### src/rtl/trap_ctrl_pkg.sv
// trap_ctrl_pkg: shared types for the trap controller and the CSR-side interface.
//   exc_cause_t  - mcause exception codes driven into the CSR file
//   trap_state_t - trap controller FSM encoding (2 bits)
package trap_ctrl_pkg;

  typedef enum logic [4:0] {
    EXC_INSTR_MISALIGNED = 5'd0,
    EXC_ILLEGAL_INSTR    = 5'd2,
    EXC_BREAKPOINT       = 5'd3,
    EXC_LOAD_MISALIGNED  = 5'd4,
    EXC_STORE_MISALIGNED = 5'd6,
    EXC_ECALL_M          = 5'd11
  } exc_cause_t;

  typedef enum logic [1:0] {
    IDLE       = 2'd0,
    TRAP_REDIR = 2'd1,
    MRET_REDIR = 2'd2
  } trap_state_t;

  localparam int unsigned CAUSE_W = 5;

endpackage

### src/rtl/trap_ctrl_if.sv
// trap_ctrl_if: trap-handling link between the trap controller and the CSR file.
//   save_pc_id_o      - write ID PC into mepc
//   save_pc_ex_o      - write EX PC into mepc
//   exception_cause_o - mcause code (0 when no save strobe)
//   mret_o            - one-cycle MRET commit pulse
//   mtvec_i           - trap vector from CSR (direct mode)
//   mepc_i            - return address from CSR (next-value form)
// Signalling: every strobe is a single-cycle, fire-and-forget pulse with no
// back-pressure; the CSR file must accept it in the cycle it is asserted.
interface trap_ctrl_if;
  import trap_ctrl_pkg::*;

  logic        save_pc_id_o;
  logic        save_pc_ex_o;
  exc_cause_t  exception_cause_o;
  logic        mret_o;
  logic [31:0] mtvec_i;
  logic [31:0] mepc_i;

  modport master (
    output save_pc_id_o, save_pc_ex_o, exception_cause_o, mret_o,
    input  mtvec_i, mepc_i
  );

  modport slave (
    input  save_pc_id_o, save_pc_ex_o, exception_cause_o, mret_o,
    output mtvec_i, mepc_i
  );
endinterface

### src/rtl/trap_ctrl_exc_prio_enc.sv
// exc_prio_enc: combinational priority encoder for exception requests.
//   req_i   - request vector, bit 0 has the highest priority
//   valid_o - any request present
//   cause_o - cause of the winning request (0 when none)
// CAUSES packs one 5-bit cause per request bit, bit i at [i*5 +: 5].
module exc_prio_enc
  import trap_ctrl_pkg::*;
#(
  parameter int unsigned       N      = 2,
  parameter logic [N*5-1:0]    CAUSES = '0
) (
  input  logic [N-1:0] req_i,
  output logic         valid_o,
  output exc_cause_t   cause_o
);

  // Walk from lowest to highest priority so the last hit wins.
  always_comb begin
    valid_o = 1'b0;
    cause_o = EXC_INSTR_MISALIGNED;
    for (int i = N - 1; i >= 0; i--) begin
      if (req_i[i]) begin
        valid_o = 1'b1;
        cause_o = exc_cause_t'(CAUSES[i*CAUSE_W +: CAUSE_W]);
      end
    end
  end

endmodule

### src/rtl/trap_ctrl.sv
// trap_ctrl: trap/MRET initiator for the CSR file.
//   clk_i, rst_n_i       - clock, asynchronous active-low reset
//   id_*                 - ID-stage exception / MRET requests
//   ex_*                 - EX-stage exception requests and branch target
//   csr                  - CSR link (save strobes, cause, mret, mtvec, mepc)
//   flush_o              - kill IF/ID/EX this cycle
//   pc_set_o/pc_target_o - fetch redirect strobe and address
//   busy_o               - FSM not in IDLE
//   state_o              - FSM state for observation
// A request in cycle N raises save/flush in N, redirects in N+1, and new
// requests are accepted again from N+2.
module trap_ctrl
  import trap_ctrl_pkg::*;
#(
  parameter int ISA_C = 0,
  parameter int ISA_M = 0
) (
  input  logic        clk_i,
  input  logic        rst_n_i,
  input  logic        id_valid_i,
  input  logic        id_stall_i,
  input  logic        id_instr_misaligned_i,
  input  logic        id_illegal_i,
  input  logic        id_ebreak_i,
  input  logic        id_ecall_i,
  input  logic        id_mret_i,
  input  logic        ex_valid_i,
  input  logic        ex_load_misaligned_i,
  input  logic        ex_store_misaligned_i,
  input  logic        ex_branch_taken_i,
  input  logic [31:0] ex_branch_target_i,
  trap_ctrl_if.master csr,
  output logic        flush_o,
  output logic        pc_set_o,
  output logic [31:0] pc_target_o,
  output logic        busy_o,
  output trap_state_t state_o
);

  trap_state_t state_q, state_d;

  logic       id_go;
  logic       br_misaligned;
  logic       ex_trap, id_trap;
  exc_cause_t ex_cause, id_cause;
  logic       unused_bits;

  // Only the alignment bits of the target matter here; ISA_M has no effect.
  assign unused_bits = ^ex_branch_target_i[31:2] ^ (ISA_M != 0);

  assign id_go         = id_valid_i && !id_stall_i;
  assign br_misaligned = ex_branch_taken_i &&
                         ((ISA_C != 0) ? ex_branch_target_i[0]
                                       : (ex_branch_target_i[1:0] != 2'b00));

  exc_prio_enc #(
    .N      (3),
    .CAUSES ({5'd6, 5'd4, 5'd0})
  ) u_ex_enc (
    .req_i   ({ex_store_misaligned_i, ex_load_misaligned_i, br_misaligned} & {3{ex_valid_i}}),
    .valid_o (ex_trap),
    .cause_o (ex_cause)
  );

  exc_prio_enc #(
    .N      (4),
    .CAUSES ({5'd11, 5'd3, 5'd2, 5'd0})
  ) u_id_enc (
    .req_i   ({id_ecall_i, id_ebreak_i, id_illegal_i, id_instr_misaligned_i} & {4{id_go}}),
    .valid_o (id_trap),
    .cause_o (id_cause)
  );

  always_ff @(posedge clk_i or negedge rst_n_i) begin
    if (!rst_n_i) state_q <= IDLE;
    else          state_q <= state_d;
  end

  // Outputs are forced low while reset is held so nothing leaks out of a
  // reset that lands mid-redirect.
  always_comb begin
    state_d               = state_q;
    csr.save_pc_id_o      = 1'b0;
    csr.save_pc_ex_o      = 1'b0;
    csr.exception_cause_o = EXC_INSTR_MISALIGNED;
    csr.mret_o            = 1'b0;
    flush_o               = 1'b0;
    pc_set_o              = 1'b0;
    pc_target_o           = 32'h0;
    if (rst_n_i) begin
      case (state_q)
        IDLE: begin
          // EX is the older instruction, so it beats ID; ID traps beat MRET.
          if (ex_trap) begin
            csr.save_pc_ex_o      = 1'b1;
            csr.exception_cause_o = ex_cause;
            flush_o               = 1'b1;
            state_d               = TRAP_REDIR;
          end else if (id_trap) begin
            csr.save_pc_id_o      = 1'b1;
            csr.exception_cause_o = id_cause;
            flush_o               = 1'b1;
            state_d               = TRAP_REDIR;
          end else if (id_go && id_mret_i) begin
            csr.mret_o = 1'b1;
            flush_o    = 1'b1;
            state_d    = MRET_REDIR;
          end
        end
        TRAP_REDIR: begin
          pc_set_o    = 1'b1;
          pc_target_o = csr.mtvec_i;
          flush_o     = 1'b1;
          state_d     = IDLE;
        end
        MRET_REDIR: begin
          pc_set_o    = 1'b1;
          pc_target_o = csr.mepc_i;
          flush_o     = 1'b1;
          state_d     = IDLE;
        end
        default: state_d = IDLE;
      endcase
    end
  end

  assign busy_o  = rst_n_i && (state_q != IDLE);
  assign state_o = state_q;

endmodule

### src/flat_wrapper.sv
// flat-port wrapper written by rule: the top's interface ports become plain ports
module trap_ctrl_flat import trap_ctrl_pkg::*;
#(
  parameter int ISA_C = 0,
  parameter int ISA_M = 0
)
  (clk_i, rst_n_i, id_valid_i, id_stall_i, id_instr_misaligned_i, id_illegal_i, id_ebreak_i, id_ecall_i, id_mret_i, ex_valid_i, ex_load_misaligned_i, ex_store_misaligned_i, ex_branch_taken_i, ex_branch_target_i, flush_o, pc_set_o, pc_target_o, busy_o, state_o, csr_save_pc_id_o, csr_save_pc_ex_o, csr_exception_cause_o, csr_mret_o, csr_mtvec_i, csr_mepc_i);
  trap_ctrl_if csr_i ();
  input  logic clk_i;
  input  logic rst_n_i;
  input  logic id_valid_i;
  input  logic id_stall_i;
  input  logic id_instr_misaligned_i;
  input  logic id_illegal_i;
  input  logic id_ebreak_i;
  input  logic id_ecall_i;
  input  logic id_mret_i;
  input  logic ex_valid_i;
  input  logic ex_load_misaligned_i;
  input  logic ex_store_misaligned_i;
  input  logic ex_branch_taken_i;
  input  logic [31:0] ex_branch_target_i;
  output logic flush_o;
  output logic pc_set_o;
  output logic [31:0] pc_target_o;
  output logic busy_o;
  output trap_state_t state_o;
  output wire logic [$bits(csr_i.save_pc_id_o)-1:0] csr_save_pc_id_o;
  output wire logic [$bits(csr_i.save_pc_ex_o)-1:0] csr_save_pc_ex_o;
  output wire logic [$bits(csr_i.exception_cause_o)-1:0] csr_exception_cause_o;
  output wire logic [$bits(csr_i.mret_o)-1:0] csr_mret_o;
  input wire logic [$bits(csr_i.mtvec_i)-1:0] csr_mtvec_i;
  input wire logic [$bits(csr_i.mepc_i)-1:0] csr_mepc_i;
  assign csr_save_pc_id_o = csr_i.save_pc_id_o;
  assign csr_save_pc_ex_o = csr_i.save_pc_ex_o;
  assign csr_exception_cause_o = csr_i.exception_cause_o;
  assign csr_mret_o = csr_i.mret_o;
  assign csr_i.mtvec_i = csr_mtvec_i;
  assign csr_i.mepc_i = csr_mepc_i;
  trap_ctrl #(.ISA_C(ISA_C), .ISA_M(ISA_M)) u_core (.clk_i(clk_i), .rst_n_i(rst_n_i), .id_valid_i(id_valid_i), .id_stall_i(id_stall_i), .id_instr_misaligned_i(id_instr_misaligned_i), .id_illegal_i(id_illegal_i), .id_ebreak_i(id_ebreak_i), .id_ecall_i(id_ecall_i), .id_mret_i(id_mret_i), .ex_valid_i(ex_valid_i), .ex_load_misaligned_i(ex_load_misaligned_i), .ex_store_misaligned_i(ex_store_misaligned_i), .ex_branch_taken_i(ex_branch_taken_i), .ex_branch_target_i(ex_branch_target_i), .csr(csr_i), .flush_o(flush_o), .pc_set_o(pc_set_o), .pc_target_o(pc_target_o), .busy_o(busy_o), .state_o(state_o));
endmodule
### config.mk
export PLATFORM = asap7
export DESIGN_NAME = trap_ctrl_flat
export DESIGN_NICKNAME = d
export VERILOG_FILES = /design/src/rtl/trap_ctrl_pkg.sv /design/src/rtl/trap_ctrl_if.sv /design/src/rtl/trap_ctrl_exc_prio_enc.sv /design/src/rtl/trap_ctrl.sv /design/src/flat_wrapper.sv
export SDC_FILE = /design/constraint.sdc
export NUM_CORES = 1
export LEC_CHECK = 0
export BUFFER_PORTS_ARGS = -buffer_cell BUFx2_ASAP7_75t_R
export CAP_MARGIN = 20
export CORE_UTILIZATION = 31
export CORNER = WC
export DETAILED_ROUTE_END_ITERATION = 10
export GPL_ROUTABILITY_DRIVEN = 0
export PLACE_DENSITY = 0.83
export SLEW_MARGIN = 20
export SYNTH_ARGS = -nofsm -noshare
export SYNTH_HDL_FRONTEND = slang
export SYNTH_SLANG_ARGS = --single-unit
### constraint.sdc
# times in ps, capacitances in fF
create_clock -name clk_i -period 420 [get_ports clk_i]
set_input_delay 21 -clock clk_i [delete_from_list [all_inputs] [get_ports clk_i]]
set_output_delay 21 -clock clk_i [all_outputs]
set_load 10 [all_outputs]
* Word-level counts from Yosys, hierarchy flattened
Index checks and enable logic that the tools add are counted.
Storage, ports and cells: register bits after elaboration 2, input port bits 109, output and inout port bits 45
Cells by class: eq/ne operators 3, multiplexer cells 42, bitwise operators 2, reduce and logical (&&, ||, !) cells 10
Operator list (number):
- case mux 32 bit (2 select lines) | 1
- 2-to-1 mux 5 bit | 9
- 2-to-1 mux 32 bit | 1
- 2-to-1 mux 1 bit | 24
- 2-to-1 mux 2 bit | 4
- bitwise AND 4 bit | 1
- logical AND 1 bit | 4
- 2-to-1 mux 4 bit | 1
- inequality test 4 x 1 -> 1 bit, second input constant | 1
- nonzero test 2 bit | 2
- bitwise AND 3 bit | 1
- 2-to-1 mux 3 bit | 1
- equality test 2 x 1 -> 1 bit, second input constant | 1
- equality test 2 bit, second input constant | 1
- logical NOT 2 bit | 1
- case mux 1 bit (2 select lines) | 1
- AND reduction 2 bit | 1
- OR reduction 2 bit | 1
- logical NOT 1 bit | 1

* Logic depth before layout (Yosys ltp)
Gate-level depths: netlist of the first run.
word-level depth 11, gate-level depth with buffers 5, mapped depth without buffers 4

* Modules after synthesis
From an unflattened synthesis of the first run, not the netlist that was laid out.
Second synthesis, totals: cell total of the unflattened synthesis 176, area total of the unflattened synthesis 16.694 µm²
By module, submodules not included:
- trap_ctrl | times used 1, cells an instance 156, area each 15.192 µm², sequential area each 0.758 µm²
- exc_prio_enc at u_core.u_id_enc | times used 1, cells an instance 11, area each 0.846 µm², sequential area each 0.000 µm²
- exc_prio_enc at u_core.u_ex_enc | times used 1, cells an instance 9, area each 0.656 µm², sequential area each 0.000 µm²

* Worst setup path after synthesis of the first run
OpenSTA, ideal clock, no wires.
path type register to output, start point reg u_core.state_q[1], in the netlist u_core.state_o[1], end point out pc_target_o[12], data arrival time 403.2 ps, slack -4.2 ps, stages on the path, launching flop included 6, cell sequence DFFASRHQNx1 -> INVx1 -> AND2x2 -> BUFx2 -> AO22x1 -> AND2x2
On the way: word-level cells in the longest chain between the ends 3, elaborated cells on any way between the ends 4, those cells by class 2 x eq/ne; 2 x mux
Ends and longest elaborated chain:
- from (decl) | line trap_ctrl.sv:40 | trap_state_t state_q, state_d;
- from (signal assigned) | line trap_ctrl.sv:76 | else state_q <= state_d;
- equality test 2 bit / equality test 2 x 1 -> 1 bit (equally long branches) | line trap_ctrl.sv:91 | case (state_q)
- case mux 32 bit (2 select lines) * | line trap_ctrl.sv:91
- 2-to-1 mux 32 bit * | line trap_ctrl.sv:90 | if (rst_n_i) begin
- to (decl) | line flat_wrapper.sv:25 | output logic [31:0] pc_target_o;
Mark *: on every way between the ends. The rest lies on a longest branch, timed or not.

* Worst setup path after layout of the first run
start point reg u_core.state_q[1], in the netlist u_core.state_o[1], end point out csr_exception_cause_o[3]
On the way: word-level cells in the longest chain between the ends 3
Ends and longest elaborated chain:
- logical NOT 2 bit | line trap_ctrl.sv:91
- 2-to-1 mux 5 bit | line trap_ctrl.sv:91
- 2-to-1 mux 5 bit | line trap_ctrl.sv:90
- to (decl) | line flat_wrapper.sv:30 | output wire logic [$bits(csr_i.exception_cause_o)-1:0] csr_exception_cause_o;
Every way passes these cells.

==> metrics.md, run 1 <==
| Metric | Value |
|---|---|
| Synth top area share | `about a third` |
| Global routing's busiest layer | `M2` |
| Status | `finished clean` |
| Post-synth ARST share | `100.0%` |
| TNS Setup | `0 ps` |
| Leak | `328.3 nW` |
| Post-synthesis simple-gate area fraction | `between 30 and 40%` |
| Synth Flop Type | `DFFASRHQNx1` |
| Adder-cell share of the synthesized area | `0%` |
| M2 Usage GRT | `16.29%` |
| Compound-Gate Fraction of Synth Area | `about 44%` |
| M3 Usage GRT | `12.34%` |
| I/O Buffers | `122` |
| Power per cell area | `3458 mW/mm²` |
| GRT M4 Usage | `4.875%` |
| Final instance area | `22.37 µm²` |
| Share of cells above drive strength 1 | `74.37%` |
| FMAX | `2.427 GHz` |
| CP required | `~400 ps` |
| Synth Instances | `121` |
| Final setup violation count | `0` |
| Worst Setup End Kind | `output pin` |
| CTS H-tree depth | `1` |
| Clock Pin Slew Worst Setup and Hold Paths | `11 ps` |
| Dpl ws | `34.58 ps` |
| Vias in the first global route | `1,605` |
| Final net count | `about 350` |
| CTS Sinks | `2` |
| Hold Crit Class | `input port to async pin` |
| Peak per-stage delay on the critical path | `106 ps` |
| Final hold violations | `0` |
| Synthesized area | `12.23 µm²` |
| Die ar. | `68.58 µm²` |
| Period utilisation layout | `98.08%` |
| Die H | `8.281 µm` |
| Commonest non-fill, non-tap cell in the layout | `BUFx2` |
| Grt ovf | `0` |
| Die Wd | `8.281 µm` |
| RSZ-0062 raised after global routing | `no` |
| Slew margin rel. | `45.89%` |
| Yosys warns | `1` |
| Main combinational cell family by area after synthesis | `compound AO/OA/AOI/OAI gates` |
| Synth-to-layout area growth | `82.83%` |
| Yosys cell types | `23` |
| Total CTS buffers | `3` |
| Worst-path cell chain | `AND3x1 -> AND5x1 -> AND4x2 -> BUFx2` |
| XOR/XNOR Fraction of Synth Area | `0%` |
| Longest Clk Path Bufs | `2` |
| Most frequent cells in the layout | `BUFx2 (108), AND2x2 (35), AO22x1 (32), BUFx3 (21), INVx1 (8)` |
| Ant. Diodes | `0` |
| Number of flip-flops in the largest register | `2` |
| DP HPWL | `384.8 µm` |
| GR Util All Layers | `~7.6%` |
| Largest cells by area after synthesis | `AO22x1 (34%), AND2x2 (26%), BUFx2 (7.2%), DFFASRHQNx1 (6.2%), INVx1 (3.6%)` |
| Period minus WS final | `412.0 ps` |
| CTS root buffer | `BUFx2` |
| Power, Total | `about 0.000077 W` |
| FILL cells | `233` |
| Synth area leader | `AO22x1` |
| I/O pins | `roughly 150` |
| Final wirelength | `445 µm` |
| Initial Utilization | `33.16%` |
| DR vias/cell | `5.670` |
| Critical path startpoint category | `register` |
| Antenna-violating nets left | `0` |
| Slew @ Worst Pin | `between 150 and 200 ps` |
| Setup CP Type | `register to output pin` |
| Avg WL per Cell | `around 1.6 µm` |
| Final setup margin | `8.045 ps` |
| First-pass GRT wire length | `675 µm` |
| Sequential share of the synthesized area | `under 10%` |
| DRT iter0 DRCs | `1` |
| Yosys reg bits | `2` |
| Clk Latency, worst-skew pair | `between 40 and 50 ps` |
| Row count | `22` |
| Placed Instance Area | `21.72 µm²` |
| CP max stage cell | `DFFASRHQNx1` |
| Crit-path max FO | `5` |
| Clk_skew | `1.489 ps` |
| Max_cap viols | `0` |
| CTS tree | `done` |
| Final Max Tran Viols | `0` |
| Post-layout util | `60.63%` |
| Peak VDD IR | `935.6 µV` |
| Mean Syn Cell Area | `approximately 0.10 µm²` |
| Number of remaining DRC errors | `0` |
| Critical path arrival | `391 ps` |
| DR vias | `around 1,600` |
| Core Box Area | `36.89 µm²` |
| First-pass DRT Iterations | `2` |
| Largest net degree at the start of global routing | `39` |
-- kinds of logic (layout without fill, tap and decap cells) --
logic type,Yosys count,after routing
AO/OA/AOI/OAI,43,43
flip-flops,2,2
AND/OR/NAND/NOR,50,50
buffers and inverters,24,140
other,2,3
-- synth_stat cells (2+ instances only) --
cell type / instances
AND2x2: 36
AO22x1: 32
BUFx2: 12
INVx1: 10
AND3x1: 4
OA21x2: 4
OA211x2: 3
AND4x1: 2
AO21x1: 2
DFFASRHQNx1: 2
NOR2x1: 2
-- power by group --
group / internal (W) / total [W] / leakage (nW) / switching [W]
sequential: 0.00000360 / 0.00000414 / 4.09 / 0.000000543
combinational: 0.0000270 / 0.0000654 / 321 / 0.0000381
clock: 0.00000554 / 0.00000780 / 2.83 / 0.00000226
total: 0.0000361 / 0.0000773 / 328 / 0.0000409
-- layer usage --
layer  routed length [µm]  vias up
M6                      0        0
M4                     87       51
M7                      0        -
M2                    147      732
M1                      -      664
M5                     46        0
M3                    164      152
-- cell type report --
cell class	instances	area, µm²	share of cell area (%)
tie cells	3	0.1312	0.5867
flip-flops and latches	2	0.7582	3.390
inverters	10	0.4666	2.086
multi-input cells	93	9.900	44.26
repair buffers	127	9.608	42.96
well taps	44	1.283	5.737
clock buffers	3	0.2187	0.9778
-- critical path, delay by kind of cell, from the launching register on --
family	cells	cell delay [ps]
DFF	1	106
buffers and inverters	1	58
and+or+nand+nor	3	177
-- repair_timing --
item                       4_1_cts  5_1_grt
resized for setup                1       19
setup endpoints to repair       32       19
cloned                           0        0
setup buffers                    1        0
hold buffers                     0        0
-- through the flow --
step,instances,hold WS (ps)
floorplan,122,-7.248
detailed placement,278,84.37
finish,282,30.32
CTS,282,32.89
global placement,278,84.52
global route,282,35.08
-- path summary, 6_finish.rpt --
path / from / to / slack, ps / cells past startpoint
min in group clk_i: id_mret_i / u_core.state_o[1] / 47 / 3
hold / removal: rst_n_i / u_core.state_o[0] / 30 / 2
max in group asynchronous: rst_n_i / u_core.state_o[1] / 355 / 2
setup / recovery: u_core.state_o[1] / csr_exception_cause_o[3] / 8 / 4
setup reg to reg: u_core.state_o[1] / u_core.state_o[0] / 127 / 4
hold reg to reg: u_core.state_o[0] / u_core.state_o[0] / 125 / 2
Power figures use the tool's default switching activity.
==> inputs of run 2 (changes only) <==
Settings changed: ABC_AREA from default to 1, CAP_MARGIN 20 to default, CORE_UTILIZATION 31 to 33.
==> run 2 against run 1 <==
- final cell count up 5.0%
- critical path depth up 2
- fmax up 0.26%
- flip-flop and latch count unchanged
- design area up 8.0%
- global-route usage up 0.10 points
- sequential share of layout area down 0.25 points
- sequential power up 40%
- via count up 3.8%
- register-to-register slack about the same
- utilization up 0.42 points
- synthesized cell count up 7.4%
==> metrics.md, run 2 <==
| Metric | Value |
|---|---|
| Final instance area | `24.16 µm² (+8.0%)` |
| Number of remaining DRC errors | `0 (unchanged)` |
| Final net count | `361 (+3.4%)` |
| Share of cells above drive strength 1 | `69.60% (-4.8 points)` |
| R2R setup slack | `128 ps (about the same)` |
| GR Util All Layers | `7.733% (+0.10 points)` |
| Worst-path cell chain | `INVx4 -> NOR2x1 -> BUFx6f -> AO22x1 -> AND2x2 -> BUFx4f` |
| Clk_skew | `1.824 ps (+0.3345 ps)` |
| DR vias/cell | `5.608 (-1.1%)` |
| Buffers & Inverters on Critical Path | `3 (+2)` |
| Synth Instances | `130 (+7.4%)` |
| Dpl ws | `36.49 ps (+1.906 ps)` |
| Power per cell area | `4734 mW/mm² (+37%)` |
| Synth Flop Type | `DFFASRHQNx1` |
| Grt ovf | `0 (unchanged)` |
| DR top layer | `M5` |
| I/O Buffers | `122 (unchanged)` |
| Final setup margin | `9.107 ps (+1.061 ps)` |
| Clock Pin Slew Worst Setup and Hold Paths | `12 ps (about the same)` |
| Yosys reg bits | `2 (unchanged)` |
| Worst Setup End Kind | `output pin` |
| Largest cells by area after synthesis | `AO22x1 (31%), AND2x2 (23%), NOR2x1 (7.8%), DFFASRHQNx1 (5.6%), BUFx6f (4.3%)` |
| CTS H-tree depth | `1 (unchanged)` |
| Most frequent cells in the layout | `BUFx2 (93), AND2x2 (35), AO22x1 (32), BUFx3 (31)` |
| Post-synth ARST share | `100.0% (unchanged)` |
| Die H | `8.406 µm (+1.5%)` |
| CTS Sinks | `2 (unchanged)` |
| CP max stage cell | `DFFASRHQNx1` |
| Max_cap viols | `0 (unchanged)` |
| Initial Utilization | `34.23% (+1.1 points)` |
| Synth cell count leaders | `AND2x2 (35), AO22x1 (32), NOR2x1 (12), INVx1 (11), NAND2x1 (6)` |
| Row count | `23 (+4.5%)` |
| Final Max Tran Viols | `0 (unchanged)` |
| Final setup violation count | `0 (unchanged)` |
| First-pass GRT wire length | `705 µm (+4.4%)` |
| Core Box Area | `39.57 µm² (+7.3%)` |
| First-pass DRT Iterations | `2 (unchanged)` |
| Vias in the first global route | `1,734 (+8.0%)` |
| Critical path arrival | `390 ps (about the same)` |
| Placed Instance Area | `22.96 µm² (+5.7%)` |
| Largest net degree at the start of global routing | `35 (-10%)` |
| Reg-to-Reg End | `u_core.state_o[1]` |
| I/O pins | `154 (unchanged)` |
| Ant. Diodes | `0 (unchanged)` |
| FMAX | `2.434 GHz (+0.26%)` |
| Peak VDD IR | `1595 µV (+70%)` |
| DRT iter0 DRCs | `28 (+27)` |
| Commonest non-fill, non-tap cell in the layout | `BUFx2` |
| Synth area leader | `AO22x1` |
| Die ar. | `70.66 µm² (+3.0%)` |
| Number of flip-flops in the largest register | `2 (unchanged)` |
| Period minus WS final | `410.9 ps (-1.061 ps)` |
| CP required | `399 ps (about the same)` |
| Final hold violations | `0 (unchanged)` |
| Slew @ Worst Pin | `167.8 ps (-5.368 ps)` |
| Antenna-violating nets left | `0 (unchanged)` |
| Crit-path max FO | `32 (+27)` |
| Peak per-stage delay on the critical path | `120 ps (+14 ps)` |
| Status | `finished clean` |
| Final wirelength | `470 µm (+5.6%)` |
| M4 wire length | `72 µm (-17%)` |
| Slew margin rel. | `47.57% (+1.7 points)` |
| Period utilisation layout | `97.83% (-0.25 points)` |
| Synth-to-layout area growth | `78.36%` |
| Synth top area share | `31.00% (-3.3 points)` |
| RSZ-0062 raised after global routing | `yes` |
| Most frequent cell after synthesis | `AND2x2` |
| Avg WL per Cell | `1.588 µm (+0.62%)` |
| Setup CP Type | `register to output pin` |
| CTS root buffer | `BUFx2` |
| Sequential share of the synthesized area | `5.597% (-0.60 points)` |
| Worst r2r src | `u_core.state_o[1]` |
| Crit path max-delay family | `flip-flops` |
| Die Wd | `8.406 µm (+1.5%)` |
| Clk Latency, worst-skew pair | `49 ps (about the same)` |
| Yosys warns | `1 (unchanged)` |
| WL M3 | `201 µm (+23%)` |
| Total CTS buffers | `3 (unchanged)` |
| Synthesized area | `13.55 µm² (+11%)` |
| Longest Clk Path Bufs | `2 (unchanged)` |
| CTS tree | `done` |
| Yosys cell types | `21 (-8.7%)` |
| Post-cts hold buffer count | `0 (unchanged)` |
| Hold Crit Class | `input port to async pin` |
| Mean Syn Cell Area | `0.1042 µm² (+3.1%)` |
| Leak | `367.8 nW (+12%)` |
| DP HPWL | `387.3 µm (+0.65%)` |
| DR vias | `1,660 (+3.8%)` |
| Critical path startpoint category | `register` |
| Wl on M2 | `135 µm (-8.2%)` |
| R2r worst-path depth | `5 (+1)` |
| Power, Total | `0.0001144 W (+48%)` |
-- run 2: changes by cell type in the layout (fill, tap and decap cells not counted), sizes merged, moves of 2 or more --
cell   previous run  this run
AO21              2         0
NAND2             1         7
AND2             36        38
OA21              4         1
OAI21             1         5
AOI21             0         3
INV              10        13
OA211             3         1
AND4              3         0
AND3              4         1
NOR2              2        12
-- run 2: cell families (layout without fill, tap and decap cells) --
kind of cell | after synthesis | count (layout) | synth area share (%)
compound gates | 42 | 42 | 39.50
buf+inv | 24 | 143 | 13.24
flops | 2 | 2 | 5.597
other cells | 2 | 3 | 0.6459
simple gates | 60 | 60 | 41.01
-- run 2: repair_timing --
item,CTS,global route
setup buffers,2,0
setup endpoints to repair,34,34
pin swaps,0,2
gates resized for setup,33,13
-- run 2: metrics by stage --
step	hold WS, ps	util, %	TNS, ps	instances
after CTS	36.93	60.21	0	296
final	34.07	61.05	0	296
after floorplan	-7.248	-	0	131
after detailed placement	87.89	58.03	0	291
after global placement	86.96	58.03	0	291
after global routing	38.62	61.05	-1.718	296
-- run 2: power by group --
part / total [W] / switching, W / internal (W)
Combinational: 0.000100 / 0.0000610 / 0.0000392
Sequential: 0.00000578 / 0.00000147 / 0.00000430
Clock: 0.00000813 / 0.00000258 / 0.00000555
-- run 2: cell type report --
| type | count | area (µm²) |
|---|---|---|
| Sequential cell | 2 | 0.7582 |
| Multi-Input combinational cell | 102 | 10.96 |
| Tap cell | 46 | 1.341 |
| Inverter | 13 | 0.6561 |
| Clock buffer | 3 | 0.2187 |
| Timing Repair Buffer | 127 | 10.09 |
| Tie cell | 3 | 0.1312 |
| Fill cell | 220 | 15.41 |
-- run 2: worst reg2reg max path, delay by kind of cell, from the launching register on --
family	cells	stage delay, ps
DFF	1	120
and+or+nand+nor	4	142
AOI/OAI and AO/OA	1	21
-- run 2: layer usage --
metal,GRT usage (%),vias to the layer above
M3,15.05,143
M2,13.49,767
M5,5.356,0
M1,-,679
M6,0,0
M4,4.322,71
M7,0,-
-- run 2: worst max path at each step --
stage | from | to | slack [ps] | cells after the start
CTS | u_core.state_o[0] | csr_exception_cause_o[0] | 0.4 | 6
finish | u_core.state_o[0] | pc_target_o[21] | 9 | 6
floorplan | u_core.state_o[0] | pc_target_o[0] | 48 | 5
detailed placement | u_core.state_o[0] | pc_target_o[28] | 36 | 6
global placement | u_core.state_o[0] | pc_target_o[25] | 40 | 6
global route | u_core.state_o[1] | csr_exception_cause_o[0] | -2 | 6
==> inputs of run 3 (changes only) <==
Settings changed: CORE_ASPECT_RATIO from default to 0.7.
==> run 3 against run 2 <==
- first-iteration DRC count is 25% lower
- largest cell class unchanged
- critical path depth is 1 higher
- combinational power hardly changed
==> metrics.md, run 3 (synthesis results as in run 2) <==
| Metric | Value |
|---|---|
| DR vias | `1,626 (-2.0%)` |
| Multi-input combinational cell area | `11.02 µm² (+0.53%)` |
| Die H | `7.360 µm (-12%)` |
| Die Wd | `9.657 µm (+15%)` |
| Grt ovf | `0 (unchanged)` |
| Number of remaining DRC errors | `0 (unchanged)` |
| Commonest non-fill, non-tap cell in the layout | `BUFx2` |
| Slew @ Worst Pin | `106.3 ps (-61.49 ps)` |
| TNS Setup | `0 ps (unchanged)` |
| Clk Latency, worst-skew pair | `48 ps (about the same)` |
| Crit-path max FO | `26 (-19%)` |
| Hold Crit Class | `input port to async pin` |
| Critical path arrival | `385 ps (-5 ps)` |
| Antenna-violating nets left | `0 (unchanged)` |
| Max_cap viols | `0 (unchanged)` |
| Share of cells above drive strength 1 | `70.47% (+0.87 points)` |
| CTS H-tree depth | `1 (unchanged)` |
| CTS tree | `done` |
| Final Max Tran Viols | `0 (unchanged)` |
| Core Box Area | `39.06 µm² (-1.3%)` |
| Longest Clk Path Bufs | `2 (unchanged)` |
| Setup CP Type | `register to output pin` |
| Period minus WS final | `405.9 ps (-4.982 ps)` |
| CP required | `399 ps (about the same)` |
| Most frequent cells in the layout | `BUFx2 (127), AND2x2 (35), AO22x1 (32), INVx1 (11), NOR2x1 (10)` |
| Largest net degree at the start of global routing | `27 (-23%)` |
| Avg WL per Cell | `1.507 µm (-5.1%)` |
| CTS Sinks | `2 (unchanged)` |
| Area taken by flip-flops and latches | `0.7582 µm² (unchanged)` |
| Final setup violation count | `0 (unchanged)` |
| I/O pins | `154 (unchanged)` |
| Clock Pin Slew Worst Setup and Hold Paths | `11 ps (about the same)` |
| FILL cells | `236 (+7.3%)` |
| DR vias/cell | `5.568 (-0.71%)` |
| FMAX | `2.464 GHz (+1.2%)` |
| First-pass GRT wire length | `679 µm (-3.7%)` |
| Critical path startpoint category | `register` |
| Total CTS buffers | `3 (unchanged)` |
| I/O Buffers | `122 (unchanged)` |
| First-pass DRT Iterations | `2 (unchanged)` |
| Ant. Diodes | `0 (unchanged)` |
| Synth-to-layout area growth | `75.99%` |
| Dpl ws | `29.04 ps (-7.444 ps)` |
| Final setup margin | `14.09 ps (+4.982 ps)` |
| Period utilisation layout | `96.65% (-1.2 points)` |
| Final wirelength | `440 µm (-6.4%)` |
| Slew margin rel. | `66.79% (+19 points)` |
| Worst Setup End Kind | `output pin` |
| Row count | `19 (-17%)` |
| Final hold violations | `0 (unchanged)` |
| Final net count | `365 (+1.1%)` |
| Clk_skew | `1.564 ps (-0.2593 ps)` |
| Peak VDD IR | `1372 µV (-14%)` |
| Die ar. | `71.08 µm² (+0.59%)` |
| GR Util All Layers | `7.469% (-0.26 points)` |
| RSZ-0062 raised after global routing | `no` |
| Number of flip-flops in the largest register | `2 (unchanged)` |
| Leak | `341.4 nW (-7.2%)` |
| DP HPWL | `385.6 µm (-0.44%)` |
| Power per cell area | `4824 mW/mm² (+1.9%)` |
| Vias in the first global route | `1,687 (-2.7%)` |
| CTS root buffer | `BUFx2` |
| Initial Utilization | `34.68% (+0.45 points)` |
| Status | `finished clean` |
| DRT iter0 DRCs | `21 (-25%)` |
==> run 3: changes by cell type in the layout (fill, tap and decap cells not counted), sizes merged <==
cell  change
BUF       +4
==> run 3: critical path, cell delays in order (launching register included) <==
cell and delay, ps:
DFFASRHQNx1 88, BUFx6f 39, INVx4 15, NOR2x2 21, BUFx6f 40, AO22x1 44, AND2x2 30, BUFx2 54
==> run 3: per-layer routing <==
metal	track usage, %	up-vias	part of all wire [%]	routed length, µm
M4	3.693	68	18	77
M7	0	-	0	0
M3	13.07	141	38	167
M6	0	0	0	0
M2	14.78	730	31	136
M5	5.663	0	14	60
M1	-	687	-	-
==> run 3: stage by stage <==
stage | power (W) | utilization (%) | hold WS [ps] | instances | cell area, µm²
after global routing | 0.0001192 | 61.03 | 4.601 | 292 | 23.84
final | 0.0001150 | 61.03 | 3.936 | 292 | 23.84
after CTS | 0.0001158 | 60.96 | 5.020 | 292 | 23.81
after detailed placement | 0.0001020 | 58.42 | 33.35 | 283 | 22.82
after global placement | 0.0001019 | 58.42 | 33.08 | 283 | 22.82
after floorplan | 0.00008120 | - | -7.248 | 131 | 13.59
==> run 3: cell type report <==
class,instances,share of cell area [%]
Tap cell,38,4.648
Clock buffer,3,0.9174
Multi-Input combinational cell,102,46.24
Tie cell,3,0.5505
Timing Repair Buffer,131,41.71
Inverter,13,2.752
Sequential cell,2,3.180
==> run 3: final timing paths <==
check | from | end | slack, ps | cells after the start
worst max-delay path | u_core.state_o[0] | pc_target_o[27] | 14 | 7
worst min-delay path | rst_n_i | u_core.state_o[0] | 4 | 2
worst max register to register | u_core.state_o[0] | u_core.state_o[1] | 144 | 6
worst min register to register | u_core.state_o[0] | u_core.state_o[0] | 130 | 3
max in group asynchronous | rst_n_i | u_core.state_o[1] | 395 | 2
min in group clk_i | ex_branch_taken_i | u_core.state_o[0] | 46 | 5
==> run 3: repair_timing <==
item | in CTS | in global routing
cloned | 1 | 0
gates resized for setup | 4 | 2
hold buffers | 1 | 0
setup buffers | 4 | 0
hold endpoints to repair | 2 | 0
setup endpoints to repair | 28 | 2
==> run 3: report_power, final <==
| part | internal [W] | switching, W |
|---|---|---|
| Combinational | 0.0000395 | 0.0000627 |
| Sequential | 0.00000430 | 0.000000352 |
| Clock | 0.00000554 | 0.00000229 |
| Total | 0.0000493 | 0.0000653 |
